--- config.mk ---
export PLATFORM = asap7
export DESIGN_NAME = decode_hazard_ctl
export DESIGN_NICKNAME = d
export VERILOG_FILES = /design/src/rtl/decode_hazard_ctl.sv
export SDC_FILE = /design/constraint.sdc
export NUM_CORES = 1
export LEC_CHECK = 0
export BUFFER_PORTS_ARGS = -buffer_cell BUFx4_ASAP7_75t_R
export CAP_MARGIN = 20
export CORE_ASPECT_RATIO = 1.25
export CORE_MARGIN = 0.5
export CORE_UTILIZATION = 61
export CORNER = TC
export CTS_BUF_LIST = BUFx8_ASAP7_75t_R
export DETAILED_ROUTE_END_ITERATION = 12
export GPL_ROUTABILITY_DRIVEN = 1
export PLACE_DENSITY = 0.95
export SYNTH_ARGS = -nofsm -noshare
export SYNTH_HDL_FRONTEND = slang
export SYNTH_SLANG_ARGS = --single-unit
--- constraint.sdc ---
# times in ps, capacitances in fF
create_clock -name clk -period 720 [get_ports clk]
set_input_delay 72 -clock clk [delete_from_list [all_inputs] [get_ports clk]]
set_output_delay 72 -clock clk [all_outputs]
set_load 5 [all_outputs]
--- src/rtl/decode_hazard_ctl.sv ---
// rtl/decode_hazard_ctl.sv - decode-stage hazard scoreboard, forwarding selects and stall control
module decode_hazard_ctl #(
    parameter int CNT_W = 16
) (
    input  logic             clk,
    input  logic             rst,
    input  logic             id_valid,
    input  logic [15:0]      id_instr,
    input  logic             id_use_a,
    input  logic             id_use_b,
    input  logic             id_reg_write,
    input  logic [1:0]       id_reg_dst,
    input  logic             id_mem_read,
    input  logic             mem_stall,
    output logic [1:0]       fwd_A,
    output logic [1:0]       fwd_B,
    output logic             stall_id,
    output logic             bubble_ex,
    output logic [CNT_W-1:0] stall_cnt
);

    localparam logic [1:0] FWD_RF    = 2'b00;
    localparam logic [1:0] FWD_EXMEM = 2'b10;
    localparam logic [1:0] FWD_MEMWB = 2'b01;

    // Scoreboard slots: one per instruction in flight past decode.
    logic       ex_v_q,   ex_wr_q,   ex_ld_q;
    logic [2:0] ex_dst_q;
    logic       mem_v_q,  mem_wr_q,  mem_ld_q;
    logic [2:0] mem_dst_q;
    logic       wb_v_q,   wb_wr_q,   wb_ld_q;
    logic [2:0] wb_dst_q;

    logic       ex_v_d,   ex_wr_d,   ex_ld_d;
    logic [2:0] ex_dst_d;

    logic [CNT_W-1:0] cnt_q, cnt_d;

    logic [2:0] rs, rt, rd, id_dst;
    logic       ex_hit_a,  mem_hit_a,  wb_hit_a;
    logic       ex_hit_b,  mem_hit_b,  wb_hit_b;
    logic [2:0] res_a, res_b;
    logic       need_a, need_b;

    // Opcode bits and the WB load flag never influence a decision.
    logic unused_bits;
    assign unused_bits = ^{id_instr[15:11], id_instr[1:0], wb_ld_q};

    assign rs = id_instr[10:8];
    assign rt = id_instr[7:5];
    assign rd = id_instr[4:2];

    // Resolve {need_stall, fwd} for one operand; the youngest hit wins.
    function automatic logic [2:0] resolve(
        input logic use_op,
        input logic ex_hit,
        input logic mem_hit,
        input logic mem_ld,
        input logic wb_hit
    );
        logic [2:0] r;
        r = {1'b0, FWD_RF};
        if (use_op) begin
            if (ex_hit)               r = {1'b1, FWD_RF};
            else if (mem_hit && mem_ld) r = {1'b1, FWD_RF};
            else if (mem_hit)         r = {1'b0, FWD_EXMEM};
            else if (wb_hit)          r = {1'b0, FWD_MEMWB};
        end
        return r;
    endfunction

    // Destination register of the instruction currently in decode.
    always_comb begin
        id_dst = rd;
        case (id_reg_dst)
            2'd0:    id_dst = rd;
            2'd1:    id_dst = rt;
            2'd2:    id_dst = rs;
            default: id_dst = 3'd7;
        endcase
    end

    // Slot hit detection against both decode operands.
    always_comb begin
        ex_hit_a  = ex_v_q  & ex_wr_q  & (ex_dst_q  == rs);
        mem_hit_a = mem_v_q & mem_wr_q & (mem_dst_q == rs);
        wb_hit_a  = wb_v_q  & wb_wr_q  & (wb_dst_q  == rs);
        ex_hit_b  = ex_v_q  & ex_wr_q  & (ex_dst_q  == rt);
        mem_hit_b = mem_v_q & mem_wr_q & (mem_dst_q == rt);
        wb_hit_b  = wb_v_q  & wb_wr_q  & (wb_dst_q  == rt);
    end

    // Per-operand forwarding and stall need; the global freeze masks the stall.
    always_comb begin
        res_a     = resolve(id_use_a, ex_hit_a, mem_hit_a, mem_ld_q, wb_hit_a);
        res_b     = resolve(id_use_b, ex_hit_b, mem_hit_b, mem_ld_q, wb_hit_b);
        need_a    = res_a[2];
        need_b    = res_b[2];
        fwd_A     = res_a[1:0];
        fwd_B     = res_b[1:0];
        stall_id  = id_valid & (need_a | need_b) & ~mem_stall;
        bubble_ex = stall_id;
    end

    // Entry offered to the EX slot (a bubble while decode is stalled) and counter next state.
    always_comb begin
        ex_v_d   = id_valid & ~stall_id;
        ex_wr_d  = id_reg_write;
        ex_ld_d  = id_mem_read;
        ex_dst_d = id_dst;
        cnt_d    = cnt_q;
        if (stall_id && (cnt_q != {CNT_W{1'b1}})) begin
            cnt_d = cnt_q + CNT_W'(1);
        end
    end

    // Scoreboard shift (held during a memory stall) and stall counter; reset wins.
    always_ff @(posedge clk) begin
        if (!rst) begin
            ex_v_q  <= 1'b0;
            mem_v_q <= 1'b0;
            wb_v_q  <= 1'b0;
            cnt_q   <= '0;
        end else begin
            if (!mem_stall) begin
                wb_v_q    <= mem_v_q;
                wb_wr_q   <= mem_wr_q;
                wb_ld_q   <= mem_ld_q;
                wb_dst_q  <= mem_dst_q;
                mem_v_q   <= ex_v_q;
                mem_wr_q  <= ex_wr_q;
                mem_ld_q  <= ex_ld_q;
                mem_dst_q <= ex_dst_q;
                ex_v_q    <= ex_v_d;
                ex_wr_q   <= ex_wr_d;
                ex_ld_q   <= ex_ld_d;
                ex_dst_q  <= ex_dst_d;
            end
            cnt_q <= cnt_d;
        end
    end

    assign stall_cnt = cnt_q;

endmodule

==> summary by stage, run 1 <==
Outcome
The run finished with clean final reports.

Floorplanning
The initial standard-cell utilization of the core is 63.6%. The number of rows in the core area is 27. The die footprint is 60.1 µm².

The die width is 7.04 µm. The total area inside the core boundary comes to 43.7 µm². In this run the count of I/O pins placed on the die edge is 48. The floorplan step set the die height to 8.55 µm.

Setup path
The critical path's largest stage delay is 70 ps. The worst setup path is of the reg -> out kind. The timing startpoint of the critical path is ex_dst_q[0]$_SDFFCE_PN1P_. The slowest cell on the critical path is DFFHQNx1. The required arrival time at the worst endpoint is 648 ps. STA classifies the critical path endpoint as an output port. The reg-to-reg startpoint is stall_cnt[2]$_SDFFE_PN0P_.

The setup check on the worst reg-to-reg path leaves a slack of 384 ps. Along the worst path, the maximum fanout reaches 8. The category of the worst setup path launch point is a register. Data on the critical path arrives at its endpoint at 327 ps. Walking the worst path, the cells encountered are XNOR2x2, OR5x1, AO21x1, AND2x2, INVx2, BUFx4.

Synth
By area the synthesized netlist is led by DFFHQNx1, XNOR2x2, AO21x1. The largest total area in the synthesized netlist belongs to DFFHQNx1. The synthesized area divided by synthesized cell count is 0.127 µm². After synthesis, the netlist uses 25 different library cells. The number of register bits inferred by synthesis is 33.

The number of cells produced by synthesis is 218. The number of warnings issued by yosys is 1. The number of nets produced by synthesis is 244. The area share of the leading cell type in the synthesized netlist is 34.6%.

The cell area that synthesis handed to floorplanning was 27.8 µm². Sequential elements use 34.6% of the synthesized area.

CTS
In this run, CTS created clock tree buffers numbering 5. TritonCTS built the clock tree. After clock tree synthesis, the clock-pin slew on the worst setup and hold paths is 14 ps.

The total setup buffers inserted after CTS is 0. For the worst-skew pair, the clock arrives at the later sink with an insertion delay of 47 ps. The maximum clock path buffer count is 2. Buffers inserted to repair hold after CTS numbered 0.

The post-cts sizing count is 0. In this run the number of H-tree levels came out at 2. The root buffer cell chosen for the clock tree is BUFx8. The tree built by TritonCTS fans out to 33 sinks.

Cells and area
The area used by sequential logic in the layout is 9.62 µm². The multi-input logic area is 16.2 µm². Compared with the post-synthesis result, the final layout area differs by 21.9%. The final layout contains 283 nets.

Of the cells placed in the final design, the portion with a size suffix greater than 1 is 37.7%. The antenna diode count is 0. The number of filler instances in the final layout is 229.

STA
Setup repair after global routing left no endpoint under its margin. The worst hold slack across all endpoints is 53.8 ps. The clock period could shrink to 399 ps.

After layout, the worst path uses 55.5% of the clock period. The number of failing hold endpoints at the final stage is 0. Measured against its own limit, the worst slew margin works out to 65.5%.

Setup violations remaining at the end of the flow were counted as 0. At the pin with the least slew margin, the transition time is 111 ps. The setup total negative slack is 0 ps.

For the final database, setup skew stands at 1.83 ps. The maximum clock frequency is 2500 MHz. The number of slew-limit violations in the final report is 0.

Power and ir drop
The clock network is responsible for 34.0% of the overall power. The proportion of power drawn by flip-flops and latches is 47.7%. The static leakage power is 31.2 nW.

The power density over the cells is 4120 nW/µm². The switching power is 0.0000346 W. VDD sags by at most 985 µV. The proportion of total power due to net switching is 24.8%. Cell internal power was estimated by the tool at 0.000105 W. Of the total power, combinational logic draws 18.3%.

Global route
The global-route wire length before repair is 865 µm. The residual overflow from global routing is 0. The via count of the first global-routing pass is 2006.

Across every metal layer, demand over resource in global routing totals 11.6%. Entering global routing, the biggest net connects 28 pins.

Placement
Detailed placement finished with a half-perimeter wire length of 385 µm. Routability-driven placement finished with a final weighted congestion of 0.508. The number of port buffers is 40.

Detailed routing
The final routed wirelength across all metal layers is 517 µm. The number of DRC violations after detailed-routing iteration 0 is 37. The first-pass detailed-route iteration total is 2. After detailed routing, the number of remaining DRC violations is 0.

The routed length per placed instance is 1.66 µm. The count of antenna-violating nets left after detailed routing is 0. The overall via count from detail_route is 2114.

Using the TritonRoute via totals, the vias-per-cell ratio works out to 6.80.

Min path
The startpoint identified for the worst hold timing path is id_mem_read. The type of the worst min-delay path is in -> reg.

Job
The max-cap violation count is 0.
## worst paths after layout
check                                            endpoint  depth (start not counted)
worst min register to register          wb_wr_q$_DFFE_PP_                          1
worst max register to register  stall_cnt[4]$_SDFFE_PN0P_                          6
worst min-delay path                    ex_ld_q$_DFFE_PP_                          2
worst max-delay path                            bubble_ex                          6
## cell usage after synthesis
library cell and instances:
AND2x2 10, AND3x1 15, AND4x1 2, AO21x1 16, AO32x1 1, AOI211x1 2
AOI21x1 12, BUFx2 7, BUFx6f 1, DFFHQNx1 33, INVx1 28, INVx2 1
NAND2x1 5, NOR2x1 8, NOR3x2 1, OA211x2 12, OA21x2 3, OA22x2 3
OAI21x1 8, OR2x2 3, OR3x1 10, OR4x1 12, OR5x1 7, XNOR2x2 12
XOR2x2 6
## power groups by stage
stage	Sequential (W)	Clock, W	Combinational [W]
CTS	0.0000665	0.0000475	0.0000255
finish	0.0000665	0.0000474	0.0000256
global placement	0.0000679	0	0.0000250
detailed placement	0.0000680	0	0.0000253
floorplan	0.0000673	0	0.0000206
global route	0.0000668	0.0000490	0.0000266
## sequential cells by signal, indices dropped and copies added, names as in the netlist
signal     cells
ex_wr_q        1
ex_ld_q        1
ex_dst_q       3
stall_cnt     16
mem_wr_q       1
wb_v_q         1
mem_v_q        1
mem_ld_q       1
wb_wr_q        1
ex_v_q         1
mem_dst_q      3
wb_dst_q       3
## worst max-delay path: cells and delay by family (launching register included)
family / cells / cell delay (ps)
DFF: 1 / 70
xor gates and xnor gates: 1 / 43
and+or+nand+nor: 2 / 89
buffers and inverters: 2 / 45
AOI/OAI and AO/OA: 1 / 31
## metal layers
| layer | global-route usage, % | up-vias | wire length (µm) |
|---|---|---|---|
| M5 | 4.03 | 0 | 17 |
| M1 | - | 843 | - |
| M4 | 3.49 | 23 | 39 |
| M2 | 20.8 | 1123 | 168 |
| M6 | 0 | 0 | 0 |
| M7 | 0 | - | 0 |
| M3 | 27.7 | 125 | 291 |
## logic make-up after synthesis
logic type / after synthesis / share of synthesized area (%)
simple gates: 73 / 25.2
buf+inv: 37 / 6.98
compound gates: 57 / 22.8
xor+xnor: 18 / 10.4
flops: 33 / 34.6
## per-stage QoR
stage	area (µm²)	util [%]	setup WS (ps)	total power [W]	std cells
after floorplan	27.8	-	376	0.0000879	218
final	33.9	77.5	321	0.000140	311
after detailed placement	32.8	75.0	351	0.0000934	304
after global placement	32.8	75.0	353	0.0000929	304
after CTS	33.9	77.5	322	0.000140	311
after global routing	33.9	77.5	312	0.000142	311
## layout make-up
| class | instances | area share [%] |
|---|---|---|
| multi-input cells | 148 | 47.9 |
| clock inverters | 1 | 0.129 |
| repair buffers | 40 | 12.0 |
| clock buffers | 6 | 3.10 |
| inverters | 29 | 3.79 |
| well taps | 54 | 4.65 |
| flip-flops and latches | 33 | 28.4 |
## cell usage in the layout, fill, tap and decap left out, drive strengths merged
cell / count
AND2: 10
AND3: 15
AND4: 2
AO21: 16
AO32: 1
AOI21: 12
AOI211: 2
BUF: 46
DFFHQN: 33
INV: 30
NAND2: 5
NOR2: 8
NOR3: 1
OA21: 3
OA211: 12
OA22: 3
OAI21: 8
OR2: 3
OR3: 10
OR4: 12
OR5: 7
XNOR2: 12
XOR2: 6
Power figures use the tool's default switching activity.
==> inputs of run 2 (changes only) <==
CORE_UTILIZATION = 56   (was 61)
PLACE_DENSITY = 0.89   (was 0.95)
clock period = 400 ps   (was 720 ps; I/O delays follow)
==> summary by stage, run 2 (synthesis gave the netlist of run 1 again) <==
Outcome
The flow ran to the end, and the final reports show no timing, DRC or antenna violations.

Floorplanning
The region available for standard cell placement spans 48.6 µm². In this run the vertical extent of the chip is 8.88 µm. The die footprint is 64.8 µm². The number of I/O pins is 48.

In this run the horizontal extent of the chip is 7.30 µm. The number of rows in the core area is 29. The initial standard-cell utilization of the core is 57.2%.

Detailed routing
The routed length on M4 is 33 µm. In the routed design, unresolved DRC markers number 0. In the routed layout, each cell is associated on average with a via count of 6.59. The detailed router put a total of 165 µm of wire on M2. The final routed wirelength across all metal layers is 498 µm. The first-pass detailed-route iteration total is 4.

Detailed routing inserted a total of 2082 vias. Dividing the detail-routed wire length by the instance count gives 1.58 µm. After the first detailed-routing iteration, the DRC count stood at 73. Summed over all nets, wire length on M3 after detailed routing comes to 283 µm.

The detail route stage leaves a number of antenna-violating nets equal to 0.

STA
The maximum clock frequency is 2750 MHz. For the pin with the worst max-slew slack, the measured transition is 104 ps. Setup total negative slack on the finished layout was measured at 0 ps. Headroom to the max-slew limit came out at 67.4%. Dividing the final minimum period by the clock period gives 91.0%. The number of failing hold endpoints at the final stage is 0.

The minimum clock period is 364 ps. The worst clock skew is 2.00 ps. The number of slew-limit violations in the final report is 0.

The total setup violations reported at the end of the flow is 0. Setup repair after global routing left no endpoint under its margin.

Min path
The worst hold endpoint is ex_ld_q$_DFFE_PP_. The start point of the worst hold path is id_mem_read. Along the worst hold path, the cell count comes to 2.

The min-delay analysis places its worst path in the category in -> reg.

Global route
Entering global routing, the biggest net connects 28 pins. The via count of the first global-routing pass is 2005. The global router's overall resource usage is 10.5%. The first global-routing pass estimated 848 µm of wire. The residual overflow from global routing is 0.

CTS
The clock network latency to the later pin of the worst-skew pair is 47 ps. The maximum clock path buffer count is 2. The CTS tree is built. The count of H-tree levels built during CTS is 2. The hold-fix buffer count after cts is 0. The clock transition time at the flip-flop clock pins of the worst setup and hold paths is 14 ps. The CTS buffer count is 5.

For this design, the sink count on the clock tree is 33. The root buffer cell chosen for the clock tree is BUFx8. The number of gates resized after CTS was 0. Post-CTS timing repair inserted 0 buffers for setup.

Setup path
The timing startpoint of the critical path is ex_dst_q[0]$_SDFFCE_PN1P_. The number of cells on the worst reg-to-reg path is 6. The setup path with the least slack is of type reg -> out. STA puts the critical path data arrival time at 324 ps. The worst register-to-register path ends at stall_cnt[4]$_SDFFE_PN0P_. The register-to-register path setup slack is 66 ps. STA classifies the critical path endpoint as an output port. The worst setup path is launched from a register.

For the worst setup path, the data required time is 360 ps. The maximum fanout count along the critical path is 8. The startpoint identified for the worst register-to-register timing path is stall_cnt[2]$_SDFFE_PN0P_.

Cells and area
After the last flow step, the layout net total stands at 283. The area used by sequential logic in the layout is 9.62 µm². The repair_antennas step left the layout with diodes totalling 0. After filler insertion, the fill cell instance count of the layout stands at 260.

The area added between synthesis and finish is 22.6%. The most frequent standard cell in the layout excluding fill and tap cells is BUFx4. In the layout the commonest cells are BUFx4, DFFHQNx1, INVx1. The multi-input combinational cells in the finished layout cover a total of 16.2 µm². Cells with a size suffix above 1 make up 38.0% of the layout. The flip-flop count of the largest register after layout is 16.

Cells fill 70.1% of the core in the end. The non-filler instance count after layout is 316.

Power and ir drop
The power density over the cells is 7410 nW/µm². Across the VDD grid, the largest voltage drop is 2240 µV. Summed over all cells, the static leakage comes to 31.3 nW.

Job
Max-cap violations in this run came to 0.

Placement
Detailed placement finished with a half-perimeter wire length of 390 µm. The number of port buffers is 40. The weighted congestion at the end of routability-driven global placement is 0.534. The number of placed instances, taps included, is 308.
-- run 2: cell types whose count changed in the layout (fill, tap and decap cells not counted), sizes merged --
cell,change
INV,+1
-- run 2: worst max-delay path by stage --
stage | endpoint | cells past startpoint
final | stall_id | 6
after global routing | bubble_ex | 6
after CTS | bubble_ex | 6
after detailed placement | stall_cnt[4]$_SDFFE_PN0P_ | 6
after global placement | stall_cnt[1]$_SDFFE_PN0P_ | 6
after floorplan | stall_id | 6
-- run 2: where the power goes --
| group | leakage, nW | total (W) | switching [W] | internal, W |
|---|---|---|---|---|
| Sequential | 7.37 | 0.000120 | 0.0000106 | 0.000109 |
| Combinational | 22.4 | 0.0000456 | 0.0000175 | 0.0000280 |
| Clock | 1.53 | 0.0000868 | 0.0000346 | 0.0000522 |
-- run 2: worst max-delay path, cell delays in order, from the launching register on --
cell and delay, ps:
DFFHQNx1 68, XNOR2x2 42, OR5x1 55, AO21x1 31, AND2x2 35, INVx2 14
BUFx4 31
-- run 2: area by class of cell --
cell class / count / share of cell area (%)
clock buffer: 6 / 3.08
clock inverter: 2 / 0.342
inverter: 29 / 3.77
multi-input combinational: 148 / 47.6
sequential: 33 / 28.2
tap: 58 / 4.96
timing repair buffer: 40 / 12.0
-- run 2: routing by layer --
metal	share of wire, %	global-route usage [%]
M7	0	0
M6	0	0
M5	3.2	3.15
M4	6.6	3.10
M3	57	23.5
M2	33	20.4
-- run 2: stage by stage --
step / power, W / setup slack (ps) / hold WS [ps] / area [µm²]
global placement: 0.000167 / 74.6 / 57.0 / 32.9
CTS: 0.000253 / 36.3 / 21.9 / 34.1
floorplan: 0.000158 / 88.4 / 48.2 / 27.8
finish: 0.000252 / 36.1 / 21.8 / 34.1
detailed placement: 0.000168 / 73.2 / 57.3 / 32.9
global route: 0.000258 / 26.3 / 20.2 / 34.1
==> inputs of run 3 (changes only) <==
CORE_UTILIZATION = 27   (was 56)
PLACE_DENSITY = 0.53   (was 0.89)
==> summary by stage, run 3 (synthesis gave the netlist of run 1 again) <==
Cells and area
The antenna diode count is 0. In the final design database the tool counted 283 nets. Compared with the post-synthesis result, the final layout area differs by 25.1%. Of the cells placed in the final design, the portion with a size suffix greater than 1 is 38.0%.

After routing the design area is 34.8 µm². The flip-flop count of the largest register after layout is 16. Leaving out fill and tap cells, the most frequent cells in the layout are BUFx4, DFFHQNx1, INVx1. The library cell used most frequently in the layout, excluding fill and tap cells, is BUFx4.

Detailed routing
In the routed design, unresolved DRC markers number 0. In this run the top signal layer used is M5. The number of DRC violations after detailed-routing iteration 0 is 52. After detailed routing, the number of vias per cell comes to 6.12.

Summing over every cut layer, the via total after detailed routing is 2082. The routed length per placed instance is 1.67 µm. Wire segments on M3 add up to 285 µm in the final route. The count of antenna-violating nets left after detailed routing is 0. The final routed wirelength across all metal layers is 569 µm. After detailed routing, the M4 layer carries 34 µm of wire. After detailed routing, the wire length on M2 is 228 µm. The pre-antenna-repair detailed-routing pass consisted of 2 iterations.

Global route
After global routing the overflow that remains totals 0. The global-route wire length before repair is 912 µm. The via count of the first global-routing pass came to 1996. The global router's overall resource usage is 5.85%.

The largest net degree at the start of global routing is 28.

Placement
Detailed placement ended at an HPWL of 426 µm. In this run the tool buffered the top-level ports with 40 buffer cells. The instance area at placement is 33.6 µm². The congestion estimate from routability-driven global placement came to 0.514.

CTS
TritonCTS created 5 clock buffers. TritonCTS built the clock tree. The hold-fix buffer count after cts is 0. The maximum clock path buffer count is 2. Clock latency on the worst-skew pair, taken at its later pin, is 48 ps. The clock root buffer is BUFx8. The post-cts sizing count is 0. The clock transition time at the flip-flop clock pins of the worst setup and hold paths is 14 ps. Counting every sink on the clock net gives 33.

After clock tree synthesis, the setup repair step added 0 buffers. The H-tree was split into 2 levels.

STA
The worst-margin pin slew is 108 ps. The number of failing hold endpoints at the final stage came to 0. The number of slew-limit violations in the final report is 0.

The setup total negative slack is 0 ps. In this run the tightest slew margin relative to its limit is 66.1%. Setup repair after global routing left no endpoint under its margin. The maximum clock frequency is 2730 MHz. Setup violations remaining at the end of the flow were counted as 0. The final cycle utilization of the critical path is 91.5%.

For the final database, setup skew stands at 2.84 ps. The minimum clock period is 366 ps.

Setup path
The worst setup path is captured at an output port. The capture point of the worst reg-to-reg path is stall_cnt[1]$_SDFFE_PN0P_. In this run the critical register-to-register path is launched from stall_cnt[2]$_SDFFE_PN0P_. The number of cells on the worst reg-to-reg path is 6.

The required arrival time at the worst endpoint is 360 ps. The category of the worst setup path launch point is a register. The maximum fanout count along the critical path is 8. The setup check on the worst reg-to-reg path leaves a slack of 66 ps.

The critical path start-end classification is reg -> out. For the worst setup path, the data arrival time is 326 ps.

Floorplanning
The initial utilization of the core area, before any placement, comes to 27.8%. Measured along the y axis, the die boundary spans 12.3 µm. The number of I/O pins is 48.

After floorplanning, the core was sized to cover 99.8 µm². The die is 10.1 µm wide. The die covers 124 µm².

The floorplan has 41 rows.

Job
The max-cap violation count is 0.

Power and ir drop
The maximum ir drop on the vdd rail is 1790 µV. The power density over the cells is 7310 nW/µm². The static leakage power is 31.3 nW.

Min path
In this run the worst hold path is classified as in -> reg. The worst hold endpoint is ex_wr_q$_DFFE_PP_. The worst hold path begins at id_reg_write. The hold path depth is 2.

Outcome
The run finished with clean final reports.
==> run 3: worst max-delay path by stage <==
stage                                          from                        end  slack (ps)  cells past startpoint
after CTS                 ex_dst_q[1]$_SDFFCE_PN1P_                  bubble_ex          33                      6
final                     ex_dst_q[1]$_SDFFCE_PN1P_                  bubble_ex          34                      6
after global routing         mem_dst_q[2]$_DFFE_PP_                  bubble_ex          26                      6
after global placement    stall_cnt[2]$_SDFFE_PN0P_  stall_cnt[1]$_SDFFE_PN0P_          70                      6
after detailed placement  stall_cnt[2]$_SDFFE_PN0P_  stall_cnt[1]$_SDFFE_PN0P_          69                      6
after floorplan           ex_dst_q[1]$_SDFFCE_PN1P_                   stall_id          88                      6
==> run 3: metal layers <==
metal  vias to the layer above  GRT usage (%)
M4                          20           1.93
M2                        1127           12.5
M7                           -              0
M6                           0              0
M5                           0           2.02
M1                         844              -
M3                          91           12.0
==> run 3: final cells by class <==
type	instances	area, µm²
sequential	33	9.62
tap	82	2.39
fill	505	65.1
timing repair buffer	40	4.08
clock buffer	6	1.05
inverter	29	1.28
multi-input combinational	148	16.2
clock inverter	2	0.117
==> run 3: per-stage QoR <==
stage | std cells | util (%) | total power, W | setup slack, ps | hold slack (ps)
final | 340 | 34.8 | 0.000254 | 34.1 | 22.2
after global routing | 340 | 34.8 | 0.000261 | 26.5 | 22.0
after CTS | 340 | 34.8 | 0.000256 | 33.4 | 22.0
after detailed placement | 332 | 33.7 | 0.000168 | 69.5 | 55.0
after global placement | 332 | 33.7 | 0.000168 | 70.0 | 54.8
after floorplan | 218 | - | 0.000158 | 88.4 | 48.2
==> run 3: where the power goes <==
part | total, W | switching (W) | leakage [nW] | internal [W]
combinational | 0.0000457 | 0.0000176 | 22.4 | 0.0000280
sequential | 0.000119 | 0.0000100 | 7.37 | 0.000109
clock | 0.0000892 | 0.0000370 | 1.53 | 0.0000522
total | 0.000254 | 0.0000646 | 31.3 | 0.000190
==> run 3: worst max-delay path: stages (launching register included) <==
cell and delay [ps]:
DFFHQNx1 69, XNOR2x2 43, OR5x1 54, AO21x1 31, AND2x2 36, INVx2 14
BUFx4 31
